## src/rtl/mdu_issue_ctrl.sv

```systemverilog
// rtl/mdu_issue_ctrl.sv - E-stage multiply/divide issue sequencer
//
// Accepts MDU operations at the decode/execute boundary, issues one op per
// accepted request, tracks multiply/divide occupancy, and produces the
// pipeline stall, the issue strobe and the HI/LO commit strobe. Supports
// flush-abort of an in-flight op and a free-running busy-cycle counter.
//
// Ports:
//   clk          clock
//   reset        synchronous, active-high reset
//   req_valid    E-stage instruction carries an MDU op
//   req_op       0 none, 1 mult, 2 multu, 3 div, 4 divu, 5 mthi, 6 mtlo,
//                7 mfhi, 8 mflo, 9-15 none
//   flush        cancel in-flight op and suppress this cycle's issue
//   req_ready    controller can accept req_op this cycle
//   stall        hold the D and E stages
//   issue        one-cycle strobe: op handed to the MDU
//   mdu_op       req_op when issue=1, else 0
//   commit       one-cycle strobe: MDU writes temp result into HI/LO
//   busy         mult/div in flight
//   cnt          remaining busy cycles
//   busy_cycles  count of cycles with busy=1, wraps

module mdu_issue_ctrl #(
   parameter int MUL_LAT = 5,
   parameter int DIV_LAT = 10
) (
   input  logic        clk,
   input  logic        reset,
   input  logic        req_valid,
   input  logic [3:0]  req_op,
   input  logic        flush,
   output logic        req_ready,
   output logic        stall,
   output logic        issue,
   output logic [3:0]  mdu_op,
   output logic        commit,
   output logic        busy,
   output logic [3:0]  cnt,
   output logic [31:0] busy_cycles
);

   typedef enum logic [1:0] {
      S_IDLE = 2'd0,
      S_MUL  = 2'd1,
      S_DIV  = 2'd2
   } state_t;

   localparam logic [3:0] MUL_CNT = 4'(MUL_LAT);
   localparam logic [3:0] DIV_CNT = 4'(DIV_LAT);

   state_t      state_q, state_d;
   logic [3:0]  cnt_q, cnt_d;
   logic [31:0] busy_cycles_q, busy_cycles_d;

   logic op_valid;
   logic is_mul;
   logic is_div;

   assign op_valid = req_valid && (req_op >= 4'd1) && (req_op <= 4'd8);
   assign is_mul   = (req_op == 4'd1) || (req_op == 4'd2);
   assign is_div   = (req_op == 4'd3) || (req_op == 4'd4);

   assign busy        = (state_q != S_IDLE);
   assign cnt         = cnt_q;
   assign busy_cycles = busy_cycles_q;

   always_comb begin
      state_d       = state_q;
      cnt_d         = cnt_q;
      busy_cycles_d = busy ? busy_cycles_q + 32'd1 : busy_cycles_q;
      req_ready     = (state_q == S_IDLE);
      issue         = 1'b0;
      mdu_op        = 4'd0;
      commit        = 1'b0;

      case (state_q)
         S_IDLE: begin
            if (op_valid && !flush) begin
               issue  = 1'b1;
               mdu_op = req_op;
               if (is_mul) begin
                  state_d = S_MUL;
                  cnt_d   = MUL_CNT;
               end else if (is_div) begin
                  state_d = S_DIV;
                  cnt_d   = DIV_CNT;
               end
            end
         end
         default: begin
            if (flush) begin
               // Aborted op never reaches HI/LO, even on its final cycle.
               state_d = S_IDLE;
               cnt_d   = 4'd0;
            end else if (cnt_q <= 4'd1) begin
               // A reset in the final cycle also discards the result.
               commit  = !reset;
               state_d = S_IDLE;
               cnt_d   = 4'd0;
            end else begin
               cnt_d = cnt_q - 4'd1;
            end
         end
      endcase

      // Not gated by flush: the pipeline resolves flush with priority.
      stall = op_valid && !req_ready;
   end

   always_ff @(posedge clk) begin
      if (reset) begin
         state_q       <= S_IDLE;
         cnt_q         <= 4'd0;
         busy_cycles_q <= 32'd0;
      end else begin
         state_q       <= state_d;
         cnt_q         <= cnt_d;
         busy_cycles_q <= busy_cycles_d;
      end
   end

endmodule

```

## config.mk

```make
export PLATFORM = asap7
export DESIGN_NAME = mdu_issue_ctrl
export DESIGN_NICKNAME = d
export VERILOG_FILES = /design/src/rtl/mdu_issue_ctrl.sv
export SDC_FILE = /design/constraint.sdc
export NUM_CORES = 1
export LEC_CHECK = 0
export ABC_AREA = 0
export ABC_CLOCK_PERIOD_IN_PS = 240
export BUFFER_PORTS_ARGS = -buffer_cell BUFx2_ASAP7_75t_R
export CAP_MARGIN = 5
export CORE_UTILIZATION = 54
export CORNER = BC
export CTS_CLUSTER_DIAMETER = 5
export DETAILED_ROUTE_END_ITERATION = 8
export PLACE_DENSITY = 0.82
export SLEW_MARGIN = 40
export SYNTH_ARGS = -nofsm -noshare
export SYNTH_HDL_FRONTEND = slang
export SYNTH_SLANG_ARGS = --single-unit
```

## constraint.sdc

```tcl
# times in ps, capacitances in fF
create_clock -name clk -period 240 [get_ports clk]
set_input_delay 24 -clock clk [delete_from_list [all_inputs] [get_ports clk]]
set_output_delay 24 -clock clk [all_outputs]
set_load 1 [all_outputs]
```

==> flow_summary.ini, run 1 <==
[min_path]
worstHoldEndpoint = busy_cycles[24]
hp-start = reset
holdPathStages = 2
hp-class = in2reg

[layout]
stdcell_area_um2 = 33.3
mostFrequentLayoutCell = BUFx2
final_cells = 332
final_layout_size_suffix_gt1_frac = 0.382
antenna_cells = 0
fill_cells = 292
nNetsFinal = 289
finish.utilization = 0.661
final_cell_mix = 57 x BUFx2, 41 x INVx1, 38 x DFFHQNx1
syn_to_final_growth_pct = 18.7

[timing]
worstMarginPinSlew_ps = 53.9
slew_viol_final = 0
fmax_mhz = 4340
fin_setup_tns_ps = 0
rsz0062_at_grt = false
finalClockSkew_ps = 3.17
max_slew_margin = 0.832
finalHoldViolCount = 0
fin_crit_sh = 0.959
fin_crit_ps = 230
finalSetupViolations = 0

[worst_setup_path]
worstPathRequired_ps = 216
path_class = reg2out
end_kind = primary output
crit_slowest_cell = DFFHQNx1
cp_slowest_stage_delay_ps = 49
r2r-start = busy_cycles[2]
path_cells = NAND2x1 > INVx1 > AND4x1 > AND2x2 > BUFx2
rr_worst_depth = 5
worstSetupStartpointType = register
arrival_ps = 206
crit_fanout = 9
rrSetupSlack_ps = 31
r2r-end = busy_cycles[17]

[routing]
m3_length_um = 225
m4_length_um = 38
avgViaCountPerCell = 6.36
wl_m2_um = 195
drtIter0Drc = 37
drc = 0
drt-pass1-iter-count = 4
postRouteAntennaNets = 0
wirelength_um = 491
routedWlPerCell_um = 1.48
routed-via-count = 2111
highest-signal-layer = M5

[synth]
syn_inst = 228
synth.yosys.seq_area_share = 0.395
synth_top_area_cell = DFFHQNx1
synth_cell_types = 29
synth_warnings = 1
syn_area_per_cell_um2 = 0.123
synth_area_leaders = DFFHQNx1 39%, INVx1 6.4%, AND3x1 5.0%, NAND2x1 4.7%, OR3x1 4.4%
synth_seq_cells = 38
syn_area_um2 = 28.1
synth_fp_nets = 236
synth_top_cell_area_share = 0.395

[power_and_ir_drop]
peakVddDrop_mv = 3.27
power_mw = 0.394
power_density_nw_per_um2 = 11800
p_leak_nw = 21.0

[clock_network]
hold_buffers = 0
clk_pin_slew_worst_paths_ps = 24
cts_resized = 0
clock_latency_ps = 38
clock-root-buffer = BUFx2
htreeDepth = 2
clockBufferDepth = 2
cts_made_buffers = 5
clkSinkCount = 38
tritoncts = done
postCtsSetupBuffers = 0

[global_route]
grt_pass1_vias = 1961
grt-ovfl-total = 0
grt_max_degree = 29
track_usage = 0.0739
grt_pass1_wl_um = 831

[die]
die_w_um = 9.21
core_area_um2 = 50.4
dieArea_um2 = 84.8
rows = 26
start_util = 0.557
die_h_um = 9.21
pin_count = 53

[place]
io_buffers = 52
dp_cells = 326
gp_congestion = 0.498
dp_hpwl_um = 386
placed_area_um2 = 32.9

[job]
maxCapViolCount = 0

[status]
status = finished, final reports clean
Yosys cell counts:
cell type / instances
AOI21x1: 3
AOI211x1: 3
BUFx2: 6
OAI21x1: 10
XNOR2x2: 7
DFFHQNx1: 38
BUFx4f: 1
NOR3x1: 1
AND3x2: 2
AO211x2: 1
OR2x2: 12
OR3x1: 14
INVx1: 41
NAND2x1: 15
BUFx3: 2
AO32x1: 3
OA33x2: 1
AO21x1: 5
AND3x1: 16
OA211x2: 8
BUFx6f: 1
AND4x1: 2
NOR2x1: 7
AND2x2: 9
OA21x2: 3
AND5x1: 1
OR4x1: 10
OR5x1: 4
OR3x2: 2
cell families (layout without fill, tap and decap cells):
kind of cell	count (synthesis)	after routing	share of synthesized area
AOI/OAI and AO/OA	37	37	0.158
xor gates and xnor gates	7	7	0.0400
buffers and inverters	51	103	0.0950
DFF	38	38	0.395
and+or+nand+nor	95	95	0.312
power by group:
group / internal, mW / switching, mW / leakage, nW / total [mW]
Sequential: 0.241 / 0.00318 / 6.27 / 0.244
Combinational: 0.0182 / 0.0205 / 14.4 / 0.0388
Clock: 0.0383 / 0.0732 / 0.304 / 0.111
layout make-up:
class                      instances  area, um2  area share
clock buffer                       6      0.481      0.0144
inverter                          41       1.79      0.0538
multi-input combinational        139       14.3       0.430
sequential                        38       11.1       0.332
tap                               52       1.52      0.0455
timing repair buffer              56       4.14       0.124
worst max-delay path: cells and delay by family (launching register included):
family	cells	cell delay, ps
and+or+nand+nor	3	78
DFF	1	49
buffers and inverters	2	40
worst max-delay path by stage:
stage	end	cells after the start	slack, ps	start
3_3_place_gp	busy_cycles[30]	5	36	busy_cycles[12]
4_1_cts	mdu_op[2]	5	9	state_q[1]
6_report	mdu_op[2]	5	10	state_q[1]
5_1_grt	mdu_op[3]	5	0.2	state_q[1]
2_1_floorplan	busy_cycles[30]	5	40	busy_cycles[12]
3_5_place_dp	busy_cycles[13]	5	34	busy_cycles[2]
metal layers:
metal / global-route usage / vias up
M1: - / 868
M2: 0.160 / 1063
M3: 0.139 / 140
M4: 0.0262 / 40
M5: 0.0368 / 0
M6: 0 / 0
M7: 0 / -
registers in the layout, indices dropped and copies added, names as in the netlist:
register	cells
busy_cycles	32
cnt	4
state_q	2
through the flow:
step / hold WS, ps / worst slack [ps]
after global placement: 39.3 / 36.0
after floorplan: 30.2 / 39.7
final: 5.97 / 9.79
after global routing: 3.97 / 0.213
after CTS: 4.95 / 9.21
after detailed placement: 40.0 / 33.9
Note: power is estimated with default switching activity, not from simulation.
==> inputs of run 2 (changes only) <==
- PLACE_DENSITY: 0.82 -> 0.81
==> run 2 against run 1 <==
Net effect: utilization hardly changed; fmax increased by 3.1%; count of clock-buffer cells in the layout did not move; design area about the same; critical endpoint unchanged; highest routed layer unchanged.
==> flow_summary.ini, run 2 (synthesis gave the netlist of run 1 again) <==
[power_and_ir_drop]
p_leak_nw = 21.0
power_mw = 0.396
p_int_mw = 0.298
combPwrFrac = 0.099
power.share.sequential = 0.616
p_sw_frac = 0.249
power_frac_clock = 0.285
p_switching_mw = 0.0984
peakVddDrop_mv = 2.56
power_density_nw_per_um2 = 11900

[routing]
wirelength_um = 503
drtIter0Drc = 28
drt-pass1-iter-count = 4
m3_length_um = 242
routed-via-count = 2091
wl_m2_um = 196
drc = 0
routedWlPerCell_um = 1.52
m4_length_um = 31
postRouteAntennaNets = 0
avgViaCountPerCell = 6.30

[timing]
fin_setup_tns_ps = 0
slew_viol_final = 0
worstMarginPinSlew_ps = 55.6
worst_slack_ps = 16.8
fin_crit_ps = 223
fmax_mhz = 4480
rsz0062_at_grt = false
finalClockSkew_ps = 2.92
finalHoldViolCount = 0
max_slew_margin = 0.826
finalSetupViolations = 0
whs_ps = 5.60
fin_crit_sh = 0.930

[clock_network]
clkSinkCount = 38
clock-root-buffer = BUFx2
clk_pin_slew_worst_paths_ps = 24
clock_latency_ps = 38
clockBufferDepth = 2
postCtsSetupBuffers = 0
cts_resized = 0
cts_made_buffers = 5
htreeDepth = 2
tritoncts = done
hold_buffers = 0

[min_path]
hp-class = in2reg

[global_route]
grt-ovfl-total = 0
track_usage = 0.0759
grt_pass1_vias = 1975
grt_max_degree = 29
grt_pass1_wl_um = 848

[die]
start_util = 0.557
rows = 26
die_w_um = 9.21
pin_count = 53
dieArea_um2 = 84.8
core_area_um2 = 50.4
die_h_um = 9.21

[layout]
syn_to_final_growth_pct = 18.8
nNetsFinal = 289
largest_register_ffs = 32
mostFrequentLayoutCell = BUFx2
final_cell_mix = 57 x BUFx2, 40 x INVx1, 38 x DFFHQNx1
final_layout_size_suffix_gt1_frac = 0.386
antenna_cells = 0

[place]
io_buffers = 52
gp_congestion = 0.488
post-place-ws_ps = 31.8
dp_hpwl_um = 393

[worst_setup_path]
crit_fanout = 9
end_kind = primary output
worstSetupStartpointType = register
arrival_ps = 199
path_class = reg2out
worstPathRequired_ps = 216

[status]
status = finished, final reports clean

[job]
maxCapViolCount = 0
[run 2: cell count changes in the layout (fill, tap and decap cells not counted)]
cell,change
INVx2,+1
INVx1,-1
[run 2: power by group through the flow]
stage               registers (mW)  logic (mW)  clock network [mW]
floorplan                    0.254      0.0285                   0
global placement             0.254      0.0387                   0
detailed placement           0.254      0.0391                   0
CTS                          0.244      0.0392               0.113
global route                 0.244      0.0410               0.121
finish                       0.244      0.0392               0.113
[run 2: area by class of cell]
class / count / area, um2
Inverter: 41 / 1.81
Tap cell: 52 / 1.52
Sequential cell: 38 / 11.1
Timing Repair Buffer: 56 / 4.14
Clock buffer: 6 / 0.481
Fill cell: 304 / 17.1
Multi-Input combinational cell: 139 / 14.3
[run 2: through the flow]
step                instances   util  cell area [um2]
finish                    332  0.662             33.4
global route              332  0.662             33.4
CTS                       332  0.661             33.3
detailed placement        326  0.652             32.9
global placement          326  0.652             32.9
floorplan                 228      -             28.1
[run 2: worst paths after layout]
kind | end | depth (start not counted) | slack (ps) | startpoint
max | mdu_op[2] | 5 | 17 | state_q[1]
min | busy_cycles[17] | 2 | 6 | reset
max reg2reg | busy_cycles[17] | 5 | 31 | busy_cycles[2]
min reg2reg | busy_cycles[29] | 1 | 40 | busy_cycles[29]
[run 2: layer usage]
layer	share of wire	global-route usage	up-vias
M1	-	-	868
M4	0.062	0.0266	41
M2	0.39	0.160	1090
M5	0.064	0.0383	0
M6	0	0	0
M7	0	0	-
M3	0.48	0.147	92
[run 2: critical path: stages (launching register included)]
cell,delay [ps]
DFFHQNx1,49
NAND2x1,27
INVx2,19
AND4x1,33
AND2x2,18
BUFx2,13
==> inputs of run 3 (changes only) <==
- CTS_BUF_LIST: default -> BUFx16f_ASAP7_75t_R
==> run 3 against run 2 <==
Net effect: wire length increased by 3.0%; via count is 0.29% higher; register-to-register slack about the same; design area is 3.5% higher; critical path depth unchanged; count of clock-buffer cells in the layout fell by 1; combinational power barely moved; clock skew decreased by 0.68 ps; largest power group is now the clock network.
==> flow_summary.ini, run 3 (synthesis gave the netlist of run 1 again) <==
[status]
status = finished, final reports clean

[timing]
fin_crit_sh = 0.917
fin_setup_tns_ps = 0
slew_viol_final = 0
fmax_mhz = 4540
finalHoldViolCount = 0
max_slew_margin = 0.842
worst_slack_ps = 20.0
rsz0062_at_grt = false
finalSetupViolations = 0
fin_crit_ps = 220
worstMarginPinSlew_ps = 50.6
finalClockSkew_ps = 2.24

[worst_setup_path]
crit_start = state_q[1]
arrival_ps = 196
critPathBufInv = 2
cp_slowest_stage_delay_ps = 46
r2r-end = busy_cycles[30]
crit_slowest_cell = DFFHQNx1
end_kind = primary output
rr_worst_depth = 5
r2r-start = busy_cycles[12]
cp.depth = 5
worstPathRequired_ps = 216
path_cells = NAND2x1 > INVx1 > AND4x1 > AND2x2 > BUFx2
crit_end = mdu_op[2]
path_class = reg2out
crit_family = simple AND/OR/NAND/NOR gates
rrSetupSlack_ps = 30
worstSetupStartpointType = register
crit_fanout = 9

[die]
core_area_um2 = 50.4
dieArea_um2 = 84.8
die_w_um = 9.21
rows = 26
start_util = 0.557
pin_count = 53
die_h_um = 9.21

[place]
gp_congestion = 0.488
dp_hpwl_um = 393
io_buffers = 52
post-place-ws_ps = 31.8

[power_and_ir_drop]
p_leak_nw = 22.3
power_density_nw_per_um2 = 16600
peakVddDrop_mv = 5.37

[global_route]
grt-ovfl-total = 0
grt_pass1_vias = 2000
grt_max_degree = 29
grt_pass1_wl_um = 878
track_usage = 0.0793

[routing]
m3_length_um = 258
routedWlPerCell_um = 1.56
drt-pass1-iter-count = 4
m4_length_um = 36
avgViaCountPerCell = 6.32
routed-via-count = 2097
drc = 0
wl_m2_um = 190
postRouteAntennaNets = 0
wirelength_um = 518
drtIter0Drc = 38

[layout]
nNetsFinal = 289
ff_latch_area_um2 = 11.1
final_cell_mix = 52 x BUFx2, 41 x INVx1, 38 x DFFHQNx1
multiInputGateArea_um2 = 14.3
syn_to_final_growth_pct = 22.9
mostFrequentLayoutCell = BUFx2
final_layout_size_suffix_gt1_frac = 0.382
fill_cells = 288
antenna_cells = 0
largest_register_ffs = 32

[min_path]
hp-class = in2reg

[job]
maxCapViolCount = 0

[clock_network]
hold_buffers = 0
cts_made_buffers = 5
tritoncts = done
clockBufferDepth = 2
htreeDepth = 2
clock_latency_ps = 32
clkSinkCount = 38
clock-root-buffer = BUFx16f
postCtsSetupBuffers = 0
cts_resized = 0
clk_pin_slew_worst_paths_ps = 9
[run 3: cell types whose count changed in the layout (fill, tap and decap cells not counted), sizes merged]
cell	change
BUF	-1
INV	+1
[run 3: power by group]
group	internal, mW	switching, mW
Clock	0.191	0.0950
Sequential	0.245	0.00311
Combinational	0.0182	0.0209
Total	0.454	0.119
[run 3: stage by stage]
step / hold slack, ps / instance area (um2) / util / std cells / power (mW)
final: 16.1 / 34.5 / 0.685 / 332 / 0.573
after global placement: 39.3 / 32.9 / 0.652 / 326 / 0.293
after CTS: 15.9 / 34.5 / 0.685 / 332 / 0.575
after global routing: 15.9 / 34.5 / 0.685 / 332 / 0.584
after floorplan: 30.2 / 28.1 / - / 228 / 0.282
after detailed placement: 39.9 / 32.9 / 0.652 / 326 / 0.293
[run 3: worst min path at each step]
stage / slack, ps / startpoint / endpoint / cells past startpoint
6_report: 16 / reset / busy_cycles[17] / 2
5_1_grt: 16 / reset / busy_cycles[24] / 2
4_1_cts: 16 / reset / busy_cycles[17] / 2
3_5_place_dp: 40 / busy_cycles[29] / busy_cycles[29] / 1
3_3_place_gp: 39 / busy_cycles[29] / busy_cycles[29] / 1
2_1_floorplan: 30 / reset / state_q[1] / 2
[run 3: layout make-up]
cell class	count	share of cell area
tap	52	0.0439
inverter	41	0.0519
clock buffer	5	0.0465
timing repair buffer	56	0.120
multi-input combinational	139	0.415
clock inverter	1	0.00169
sequential	38	0.321
[run 3: metal layers]
layer,vias up,share of wire,GRT usage
M1,868,-,-
M2,1079,0.37,0.163
M3,110,0.50,0.158
M4,40,0.069,0.0262
M5,0,0.064,0.0392
M6,0,0,0
M7,-,0,0
